File: config.mk
export PLATFORM = ihp-sg13g2
export DESIGN_NAME = clk_div_wizard
export DESIGN_NICKNAME = d
export VERILOG_FILES = /design/src/rtl/clk_wiz_pkg.sv /design/src/rtl/rst_sync_n.sv /design/src/rtl/clk_div_wizard.sv
export SDC_FILE = /design/constraint.sdc
export NUM_CORES = 1
export LEC_CHECK = 0
export BUFFER_PORTS_ARGS = -buffer_cell sg13g2_buf_4
export CORE_AREA = 35 35 98 101
export CTS_CLUSTER_DIAMETER = 200
export DETAILED_ROUTE_END_ITERATION = 10
export DIE_AREA = 0 0 133 136
export PLACE_DENSITY = 0.5
export SLEW_MARGIN = 20
export SYNTH_ARGS = -nofsm -noshare
export SYNTH_HDL_FRONTEND = slang
export SYNTH_SLANG_ARGS = --single-unit
File: constraint.sdc
create_clock -name clk_in1 -period 1.9 [get_ports clk_in1]
set_input_delay 0.19 -clock clk_in1 [delete_from_list [all_inputs] [get_ports clk_in1]]
set_output_delay 0.19 -clock clk_in1 [all_outputs]
set_load 0.05 [all_outputs]
File: src/rtl/clk_wiz_pkg.sv
`timescale 1ns / 1ps
// clk_wiz_pkg: shared limits, defaults and sizing helper for the clock wizard.
package clk_wiz_pkg;

  localparam int DIVIDE_MAX          = 256;
  localparam int LOCK_CYCLES_MAX     = 1 << 20;
  localparam int LOCK_CYCLES_DEFAULT = 1024;

  // Ceiling log2 with a floor of one bit, used to size the divider and lock counters.
  function automatic int clog2(input int value);
    int result;
    result = 1;
    while ((1 << result) < value) begin
      result = result + 1;
    end
    return result;
  endfunction

endpackage

File: src/rtl/rst_sync_n.sv
`timescale 1ns / 1ps
// rst_sync_n: asynchronous-assert, synchronous-deassert two-flop reset synchronizer.
module rst_sync_n (
  input  logic clk,
  input  logic arst_n,
  output logic srst_n
);

  logic meta_q;
  logic sync_q;

  // Reset drops both flops at once; release ripples through on two rising edges.
  always_ff @(posedge clk or negedge arst_n) begin
    if (!arst_n) begin
      meta_q <= 1'b0;
      sync_q <= 1'b0;
    end else begin
      meta_q <= 1'b1;
      sync_q <= meta_q;
    end
  end

  assign srst_n = sync_q;

endmodule

File: src/rtl/clk_div_wizard.sv
`timescale 1ns / 1ps
// clk_div_wizard: integer clock divider with a lock indication.
// Optional macro CLK_WIZ_SAFE_STARTUP_EN: keep the divider idle and clk_out1 low
// until locked rises; without it the divider runs as soon as internal reset lifts.
module clk_div_wizard
  import clk_wiz_pkg::*;
#(
  parameter int DIVIDE           = 1,
  parameter int LOCK_CYCLES      = LOCK_CYCLES_DEFAULT,
  parameter int CLK_IN_PERIOD_PS = 10000
) (
  input  logic clk_in1,
  input  logic resetn,
  output logic clk_out1,
  output logic locked
);

  localparam int            LW          = clog2(LOCK_CYCLES + 1);
  localparam logic [LW-1:0] LOCK_TARGET = LW'(LOCK_CYCLES);
  localparam logic [LW-1:0] LOCK_LAST   = LW'(LOCK_CYCLES - 1);

  if (DIVIDE < 1 || DIVIDE > DIVIDE_MAX) begin : g_bad_divide
    $error("clk_div_wizard: DIVIDE must be within 1..%0d", DIVIDE_MAX);
  end
  if (LOCK_CYCLES < 1 || LOCK_CYCLES > LOCK_CYCLES_MAX) begin : g_bad_lock
    $error("clk_div_wizard: LOCK_CYCLES must be within 1..%0d", LOCK_CYCLES_MAX);
  end
  if (CLK_IN_PERIOD_PS <= 0) begin : g_bad_period
    $error("clk_div_wizard: CLK_IN_PERIOD_PS must be positive");
  end

  logic          rstn_sync;
  logic [LW-1:0] lock_cnt;
  logic          lock_hit;
  logic          div_en;

  rst_sync_n u_rst_sync (
    .clk    (clk_in1),
    .arst_n (resetn),
    .srst_n (rstn_sync)
  );

  // lock_hit is the value locked takes on this edge, so gating can open in step with it.
  assign lock_hit = locked | (lock_cnt == LOCK_LAST);

`ifdef CLK_WIZ_SAFE_STARTUP_EN
  assign div_en = lock_hit;
`else
  assign div_en = 1'b1;
`endif

  // Lock counter saturates at LOCK_CYCLES; locked then holds until reset.
  always_ff @(posedge clk_in1 or negedge rstn_sync) begin
    if (!rstn_sync) begin
      lock_cnt <= '0;
      locked   <= 1'b0;
    end else begin
      if (lock_cnt != LOCK_TARGET) begin
        lock_cnt <= lock_cnt + 1'b1;
      end
      locked <= lock_hit;
    end
  end

  if (DIVIDE == 1) begin : g_bypass
    logic gate_q;

    // Gate moves only while clk_in1 is low, so the output never starts or ends mid-pulse.
    always_ff @(negedge clk_in1 or negedge rstn_sync) begin
      if (!rstn_sync) begin
        gate_q <= 1'b0;
      end else begin
        gate_q <= div_en;
      end
    end

    assign clk_out1 = clk_in1 & gate_q;
  end else begin : g_divide
    localparam int            CW       = clog2(DIVIDE);
    localparam int            HIGH     = (DIVIDE + 1) / 2;
    localparam logic [CW-1:0] CNT_LAST = CW'(DIVIDE - 1);
    localparam logic [CW-1:0] CNT_HIGH = CW'(HIGH);

    logic [CW-1:0] cnt;
    logic          out_q;

    // Phase counter wraps every DIVIDE edges; output is high for the first HIGH counts.
    always_ff @(posedge clk_in1 or negedge rstn_sync) begin
      if (!rstn_sync) begin
        cnt   <= '0;
        out_q <= 1'b0;
      end else if (!div_en) begin
        cnt   <= '0;
        out_q <= 1'b0;
      end else begin
        out_q <= (cnt < CNT_HIGH);
        cnt   <= (cnt == CNT_LAST) ? '0 : cnt + 1'b1;
      end
    end

    assign clk_out1 = out_q;
  end

endmodule

# After elaboration in Yosys (flattened, before gate mapping)
# Cells that the tools add are included.
# op_classes
add_sub_neg,1
n_eq_ne,2
n_bitwise,2
# op_table
op,count
$add A11 B1 Y11 const B,1
$eq A11 B10 Y1 const B,1
$ne A11 B11 Y1 const B,1
$and A1 B1 Y1,1
$or A1 B1 Y1,1
# word_totals
ff_bits,15
input_bits,2
output_inout_bits,2
word_cells,10

# Longest topological paths before layout
# Gate-level depths: netlist of run 1.
# depth
depth_word,2
mapped_depth,3
ltp_nobuf,3

# By module
# From an unflattened synthesis of run 1, not the netlist that was laid out.
# unflattened
hier_cells,49
hier_area_um2,1103.2
# modules_own_cells
module,n_inst,cells_per_inst,area_each_um2,seq_area_each_um2
clk_div_wizard,1,46,997.9,636.9
rst_sync_n,1,3,105.2,98.0

==> results.sh, run 1 <==
export IMPL_antenna_found_initial=0
export IMPL_power_density_nw_per_um2=514.3
export IMPL_areaGrowthSynthToFinish_pct=13.08
export IMPL_rows=16
export IMPL_drt_iter0_markers=1
export IMPL_finalMaxSlewViolations=0
export IMPL_detail_route_vias_per_cell=5.873
export IMPL_multi_input_area_um2=337.5
export IMPL_route_detailed_drc=0
export IMPL_stdcell_area_um2=1239
export IMPL_vias=370
export IMPL_cts_resized=0
export IMPL_routedWlPerCell_um=23.48
export IMPL_cp_data_arrival_time_ns=1.60
export IMPL_crit_fanout=1
export IMPL_cp_start_kind="flip-flop"
export IMPL_io_buffers=3
export IMPL_place_hpwl_um=992
export IMPL_start_util=0.2882
export IMPL_rsz0062_at_grt="no"
export IMPL_totalWireLength_um=1479
export IMPL_critPathCaptureType="output port"
export IMPL_wl_metal4_um=0
export IMPL_cpPeakStageDelay_ns=0.17
export IMPL_die_w_um=133
export IMPL_grt_pass1_vias=431
export IMPL_n_antenna_cell=0
export IMPL_ys_ff_latch=15
export IMPL_hold_buffers=0
export IMPL_tightest_slew_ns=0.2869
export IMPL_cts_setup_buffers=0
export IMPL_synth_ff_type="dfrbpq_1"
export IMPL_num_io_pins=4
export IMPL_grt_max_degree=9
export IMPL_avgSynthCellArea_um2=22.83
export IMPL_hp_class="input pin to async pin"
export IMPL_fillers=255
export IMPL_synth_distinct_cells=16
export IMPL_final_antenna_net_count=0
export IMPL_yosysMostFrequentCell="dfrbpq_1"
export IMPL_grt_first_pass_wirelength_um=2455
export IMPL_cp_data_required_time_ns=1.71
export IMPL_max_cap_violations=0
export IMPL_placed_area_um2=1154
export IMPL_crit_type="flip-flop to output port"
export IMPL_hold_violations=0
export IMPL_path_clk_slew_ns=0.05
export IMPL_vdd_ir_drop_worst_mv=2.509
export IMPL_syn_inst=48
export IMPL_synthTopCellsByArea="dfrbpq_1 (67%), xnor2_1 (9.3%), nand4_1 (4.0%)"
export IMPL_drive_above_1_share=0.1905
export IMPL_finalSetupViolCount=0
export IMPL_crit_chain="and2_1, buf_4"
export IMPL_wl_metal3_um=674
export IMPL_postLayoutCoreUtil=0.3259
export IMPL_synth_seq_area_share=0.6705
export IMPL_final_nets=65
export IMPL_worstSkewPairLatency_ns=0.27
export IMPL_p_leak_uw=0.1634
export IMPL_grt_usage=0.01433
export IMPL_slowest_stage="dfrbpq_1"
export IMPL_drv_fanout=0
export IMPL_synth_top_area_share=0.6705
export IMPL_metal2Wirelength_um=804
export IMPL_setup_tns_ns=0
export IMPL_ys_warn_count=1
export IMPL_grt_ovfl_total=0
export IMPL_core_area_um2=3803
export IMPL_outcome="complete, no violations"
export IMPL_n_tap_cell=0
export IMPL_synthTopCellsByCount="dfrbpq_1 (15), xnor2_1 (7), nand4_1 (4)"
export IMPL_skew_ns=0.03376
export IMPL_crit_start="g_bypass.gate_q"
export IMPL_synth_largest_area_cell="dfrbpq_1"
export IMPL_seqCellArea_um2=734.8
export IMPL_timing_slew_headroom=0.8856
export IMPL_syn_area_um2=1096
export IMPL_die_y_um=136
export IMPL_r2r_start="u_rst_sync.srst_n"
export IMPL_first_pass_iters=2
export IMPL_routabilityCongestion=0.4611
export IMPL_cts_tree="done"
export IMPL_dieArea_um2=18090
path summary, 6_finish.rpt:
check,to,depth (start not counted),slack [ns]
setup / recovery,clk_out1,2,0.11
hold / removal,u_rst_sync.meta_q,1,0.12
setup reg to reg,g_bypass.gate_q,0,0.50
hold reg to reg,u_rst_sync.srst_n,0,0.21
max in group asynchronous,g_bypass.gate_q,0,0.50
min in group clk_in1,u_rst_sync.srst_n,0,0.21
stage by stage:
step	cells	setup slack [ns]	hold WS, ns	power [uW]
finish	63	0.1087	0.1198	637.3
global route	63	0.05345	0.09606	662.7
CTS	63	0.09189	0.1099	643.5
detailed placement	53	0.4085	0.1882	470.9
global placement	53	0.4074	0.1864	470.9
floorplan	49	0.3923	0.1836	456.3
area by class of cell:
| type | count | share of cell area |
|---|---|---|
| Timing Repair Buffer | 3 | 0.02928 |
| Multi-Input combinational cell | 29 | 0.2723 |
| Tie cell | 2 | 0.01171 |
| Clock inverter | 2 | 0.008785 |
| Clock buffer | 10 | 0.07613 |
| Sequential cell | 15 | 0.5930 |
| Inverter | 2 | 0.008785 |
worst max-delay path: cells and delay by family (launching register included):
kind / cells / cell delay (ns)
buf+inv: 1 / 0.12
simple gates: 1 / 0.09
flops: 1 / 0.17
logic make-up after synthesis:
logic type      Yosys count  share of synthesized area
xor+xnor                 10                     0.1325
simple gates             18                     0.1639
flops                    15                     0.6705
compound gates            1                    0.01159
other cells               1                   0.006623
buf+inv                   3                    0.01490
flip-flops by register name, indices dropped and copies added (netlist names):
| signal | flops |
|---|---|
| g_bypass.gate_q | 1 |
| lock_cnt | 11 |
| locked | 1 |
| u_rst_sync.meta_q | 1 |
| u_rst_sync.srst_n | 1 |
layout by cell type, fill, tap and decap left out:
master and n:
a21o_1 1, nor2b_1 2, and4_1 1, buf_1 2
and2_1 1, buf_2 8, nor4_1 2, xor2_1 3
buf_4 3, nor3_1 1, nand2_1 3, dfrbpq_1 15
nand4_1 4, nor3_2 1, nand3_1 2, inv_1 4
xnor2_1 7, nor2_1 1, tiehi 2
report_power, final:
group          switching [uW]  internal (uW)
logic                    2.15           1.27
clock network             106            105
registers                2.14            420
total                     110            527
per-layer routing:
layer   GRT usage  up-vias  share of wire
Metal4          0        0              0
Metal2    0.03195      169           0.54
Metal1          -      201              -
Metal5          0        -              0
Metal3    0.02599        0           0.46
No activity file was read; power rests on OpenSTA's default activity.
==> run 2, diff against run 1 <==
Settings changed: PLACE_DENSITY 0.5 to unset.
Clock period 1.9 ns to 2.1 ns, I/O delays scaled along.
==> run 2 against run 1 <==
Net effect:
- sequential cell count unchanged
- clock power down 11%
- critical path depth unchanged
- worst hold slack better by 0.022 ns
- count of clock-buffer cells in the layout unchanged
- wire length down 5.6%
- die area unchanged
- worst setup slack better by 0.082 ns
- via count down 3.8%
- design area unchanged
- cell count unchanged
- critical path type unchanged
- critical endpoint unchanged
==> results.sh, run 2 (same netlist as run 1, synthesis figures left out) <==
export IMPL_outcome="complete, no violations"
export IMPL_finalMaxSlewViolations=0
export IMPL_vias=356
export IMPL_wl_metal3_um=561
export IMPL_die_w_um=133
export IMPL_drv_fanout=0
export IMPL_grt_max_degree=9
export IMPL_cp_start_kind="flip-flop"
export IMPL_hold_violations=0
export IMPL_drive_above_1_share=0.1905
export IMPL_placed_area_um2=1154
export IMPL_route_detailed_drc=0
export IMPL_top_register="lock_cnt"
export IMPL_ff2ff_setup_slack_ns=0.61
export IMPL_antenna_found_initial=0
export IMPL_hold_buffers=0
export IMPL_rows=16
export IMPL_wl_metal4_um=14
export IMPL_slowest_stage="dfrbpq_1"
export IMPL_cp_data_required_time_ns=1.89
export IMPL_detail_route_vias_per_cell=5.651
export IMPL_final_nets=65
export IMPL_hp_class="input pin to async pin"
export IMPL_largest_register_ffs=11
export IMPL_max_cap_violations=0
export IMPL_cts_tree="done"
export IMPL_cts_setup_buffers=0
export IMPL_cp_data_arrival_time_ns=1.70
export IMPL_die_y_um=136
export IMPL_start_util=0.2882
export IMPL_first_pass_iters=4
export IMPL_total_power_uw=574.0
export IMPL_timing_slew_headroom=0.8913
export IMPL_setup_tns_ns=0
export IMPL_crit_fanout=1
export IMPL_critPathCaptureType="output port"
export IMPL_mostFrequentLayoutCells="dfrbpq_1 (15), buf_2 (8), xnor2_1 (7)"
export IMPL_final_common_cell="dfrbpq_1"
export IMPL_n_tap_cell=0
export IMPL_metal2Wirelength_um=820
export IMPL_rsz0062_at_grt="no"
export IMPL_areaGrowthSynthToFinish_pct=13.08
export IMPL_tightest_slew_ns=0.2726
export IMPL_totalWireLength_um=1396
export IMPL_io_buffers=3
export IMPL_final_antenna_net_count=0
export IMPL_crit_type="flip-flop to output port"
export IMPL_grt_first_pass_wirelength_um=2196
export IMPL_path_clk_slew_ns=0.05
export IMPL_vdd_ir_drop_worst_mv=4.434
export IMPL_core_area_um2=3803
export IMPL_grt_ovfl_total=0
export IMPL_drt_iter0_markers=10
export IMPL_crit_start="g_bypass.gate_q"
export IMPL_cpPeakStageDelay_ns=0.17
export IMPL_cts_resized=0
export IMPL_crit_chain="and2_1, buf_4"
export IMPL_r2r_start="u_rst_sync.srst_n"
export IMPL_dieArea_um2=18090
export IMPL_grt_pass1_vias=377
export IMPL_place_hpwl_um=989.4
export IMPL_power_density_nw_per_um2=463.2
export IMPL_finalSetupViolCount=0
export IMPL_routabilityCongestion=0.4669
export IMPL_worstSkewPairLatency_ns=0.28
export IMPL_p_leak_uw=0.1662
export IMPL_n_antenna_cell=0
export IMPL_skew_ns=0.03965
export IMPL_routedWlPerCell_um=22.16
export IMPL_fin_worst_hold_slack_ns=0.1414
export IMPL_stdcell_area_um2=1239
export IMPL_grt_usage=0.01229
export IMPL_num_io_pins=4
export IMPL_fillers=242
## run 2: cell counts in the layout (fill, tap and decap cells not counted)
Identical to the previous run, type by type.
## run 2: final cells by class
| class | count | area, um^2 | share of cell area |
|---|---|---|---|
| Sequential cell | 15 | 734.8 | 0.5930 |
| Multi-Input combinational cell | 29 | 337.5 | 0.2723 |
| Clock buffer | 10 | 94.35 | 0.07613 |
| Timing Repair Buffer | 3 | 36.29 | 0.02928 |
| Tie cell | 2 | 14.52 | 0.01171 |
| Clock inverter | 2 | 10.89 | 0.008785 |
| Inverter | 2 | 10.89 | 0.008785 |
## run 2: worst max-delay path: cells and delay by family, from the launching register on
| family | cells | cell delay [ns] |
|---|---|---|
| flip-flops | 1 | 0.17 |
| AND/OR/NAND/NOR | 1 | 0.09 |
| buffers and inverters | 1 | 0.12 |
## run 2: per-stage QoR
step           cells    util  worst slack [ns]
5_1_grt           63  0.3259            0.1346
3_3_place_gp      53  0.3034            0.4869
4_1_cts           63  0.3259            0.1790
3_5_place_dp      53  0.3034            0.4885
6_report          63  0.3259            0.1904
2_1_floorplan     49       -            0.4723
## run 2: final timing paths
kind | endpoint | cells after the start
setup reg to reg | g_bypass.gate_q | 0
hold / removal | u_rst_sync.meta_q | 1
min in group clk_in1 | u_rst_sync.srst_n | 0
hold reg to reg | u_rst_sync.srst_n | 0
setup / recovery | clk_out1 | 2
max in group asynchronous | g_bypass.gate_q | 0
## run 2: where the power goes
| part | switching (uW) | internal (uW) |
|---|---|---|
| sequential | 2.04 | 381 |
| clock | 92.7 | 95.3 |
| combinational | 2.03 | 1.15 |
| total | 96.8 | 477 |
## run 2: metal layers
| layer | vias to the layer above | track usage | part of all wire |
|---|---|---|---|
| Metal1 | 202 | - | - |
| Metal2 | 147 | 0.03068 | 0.59 |
| Metal3 | 7 | 0.01974 | 0.40 |
| Metal4 | 0 | 0 | 0.010 |
| Metal5 | - | 0 | 0 |
==> run 3, diff against run 2 <==
Settings changed: BUFFER_PORTS_ARGS -buffer_cell sg13g2_buf_4 to -buffer_cell sg13g2_buf_2.
==> run 3 against run 2 <==
Net effect:
- worst setup slack got worse by 0.0053 ns
- clock power decreased by 6%
- design area shrank 1.3%
- core utilization shrank 0.43 points
- highest routed layer is now Metal3
==> results.sh, run 3 (same netlist as run 1, synthesis figures left out) <==
export IMPL_outcome="complete, no violations"
export IMPL_cp_start_kind="flip-flop"
export IMPL_drive_above_1_share=0.1905
export IMPL_grt_ovfl_total=0
export IMPL_die_w_um=133
export IMPL_cp_data_arrival_time_ns=1.70
export IMPL_fillers=256
export IMPL_skew_ns=0.03288
export IMPL_grt_max_degree=9
export IMPL_ff2ff_setup_slack_ns=0.76
export IMPL_grt_first_pass_wirelength_um=2188
export IMPL_route_detailed_drc=0
export IMPL_die_y_um=136
export IMPL_drv_fanout=0
export IMPL_crit_type="flip-flop to output port"
export IMPL_hold_buffers=0
export IMPL_critPathCaptureType="output port"
export IMPL_final_common_cell="dfrbpq_1"
export IMPL_areaGrowthSynthToFinish_pct=11.59
export IMPL_worstSkewPairLatency_ns=0.26
export IMPL_cp_data_required_time_ns=1.89
export IMPL_grt_usage=0.01212
export IMPL_num_io_pins=4
export IMPL_top_register="lock_cnt"
export IMPL_rows=16
export IMPL_stdcell_area_um2=1223
export IMPL_mostFrequentLayoutCells="dfrbpq_1 (15), buf_2 (11), xnor2_1 (7)"
export IMPL_hold_violations=0
export IMPL_setup_tns_ns=0
export IMPL_path_clk_slew_ns=0.04
export IMPL_place_hpwl_um=925.9
export IMPL_cts_setup_buffers=0
export IMPL_slowest_stage="dfrbpq_1"
export IMPL_crit_fanout=1
export IMPL_wl_metal4_um=0
export IMPL_multi_input_area_um2=337.5
export IMPL_core_area_um2=3803
export IMPL_cp_num_buf_inv=1
export IMPL_n_antenna_cell=0
export IMPL_hp_class="input pin to async pin"
export IMPL_post_place_ws_ns=0.4730
export IMPL_grt_pass1_vias=370
export IMPL_r2r_cells=0
export IMPL_vias=338
export IMPL_rsz0062_at_grt="no"
export IMPL_cpPeakStageDelay_ns=0.17
export IMPL_metal2Wirelength_um=756
export IMPL_n_tap_cell=0
export IMPL_vdd_ir_drop_worst_mv=1.559
export IMPL_routabilityCongestion=0.4669
export IMPL_final_cells=63
export IMPL_dieArea_um2=18090
export IMPL_wl_metal3_um=542
export IMPL_placed_area_um2=1145
export IMPL_io_buffers=3
export IMPL_numPlacedInstances=54
export IMPL_timing_slew_headroom=0.8958
export IMPL_routedWlPerCell_um=20.60
export IMPL_cts_tree="done"
export IMPL_start_util=0.2882
export IMPL_fin_worst_hold_slack_ns=0.1454
export IMPL_seqCellArea_um2=734.8
export IMPL_rr_endpoint="g_bypass.gate_q"
export IMPL_totalWireLength_um=1298
export IMPL_p_leak_uw=0.1649
export IMPL_final_antenna_net_count=0
export IMPL_finalSetupViolCount=0
export IMPL_max_cap_violations=0
export IMPL_first_pass_iters=3
export IMPL_power_density_nw_per_um2=459.7
export IMPL_finalMaxSlewViolations=0
export IMPL_cp_top_family="flip-flops"
export IMPL_cts_resized=0
export IMPL_r2r_start="u_rst_sync.srst_n"
export IMPL_setup_ws_ns=0.1851
export IMPL_final_nets=66
export IMPL_largest_register_ffs=11
export IMPL_drt_iter0_markers=3
export IMPL_antenna_found_initial=0
export IMPL_detail_route_vias_per_cell=5.365
export IMPL_worst_path_stages=2
export IMPL_crit_chain="and2_1, buf_2"
export IMPL_tightest_slew_ns=0.2613
## run 3: changes by cell type in the layout (fill, tap and decap cells not counted)
cell,delta
buf_4,-3
buf_2,+3
## run 3: final cells by class
| cell class | instances | share of cell area |
|---|---|---|
| clock inverters | 2 | 0.008902 |
| multi-input cells | 29 | 0.2760 |
| inverters | 2 | 0.008902 |
| repair buffers | 4 | 0.02671 |
| flip-flops and latches | 15 | 0.6009 |
| tie cells | 2 | 0.01187 |
| clock buffers | 9 | 0.06677 |
## run 3: where the power goes
group          internal, uW  switching (uW)
logic                  1.03            3.37
clock network          85.7            90.8
registers               381           0.557
## run 3: metrics by stage
stage,total power (uW),util
3_5_place_dp,421.5,0.3011
5_1_grt,579.5,0.3216
4_1_cts,566.2,0.3216
6_report,562.2,0.3216
2_1_floorplan,412.8,-
3_3_place_gp,421.3,0.3011
## run 3: how the worst max path moves through the flow
stage               startpoint        to
2_1_floorplan  g_bypass.gate_q  clk_out1
3_3_place_gp   g_bypass.gate_q  clk_out1
3_5_place_dp   g_bypass.gate_q  clk_out1
4_1_cts        g_bypass.gate_q  clk_out1
5_1_grt        g_bypass.gate_q  clk_out1
6_report       g_bypass.gate_q  clk_out1
## run 3: per-layer routing
layer,track usage,share of wire,vias to the layer above
Metal5,0,0,-
Metal4,0,0,0
Metal3,0.02013,0.42,0
Metal2,0.02941,0.58,137
Metal1,-,-,201
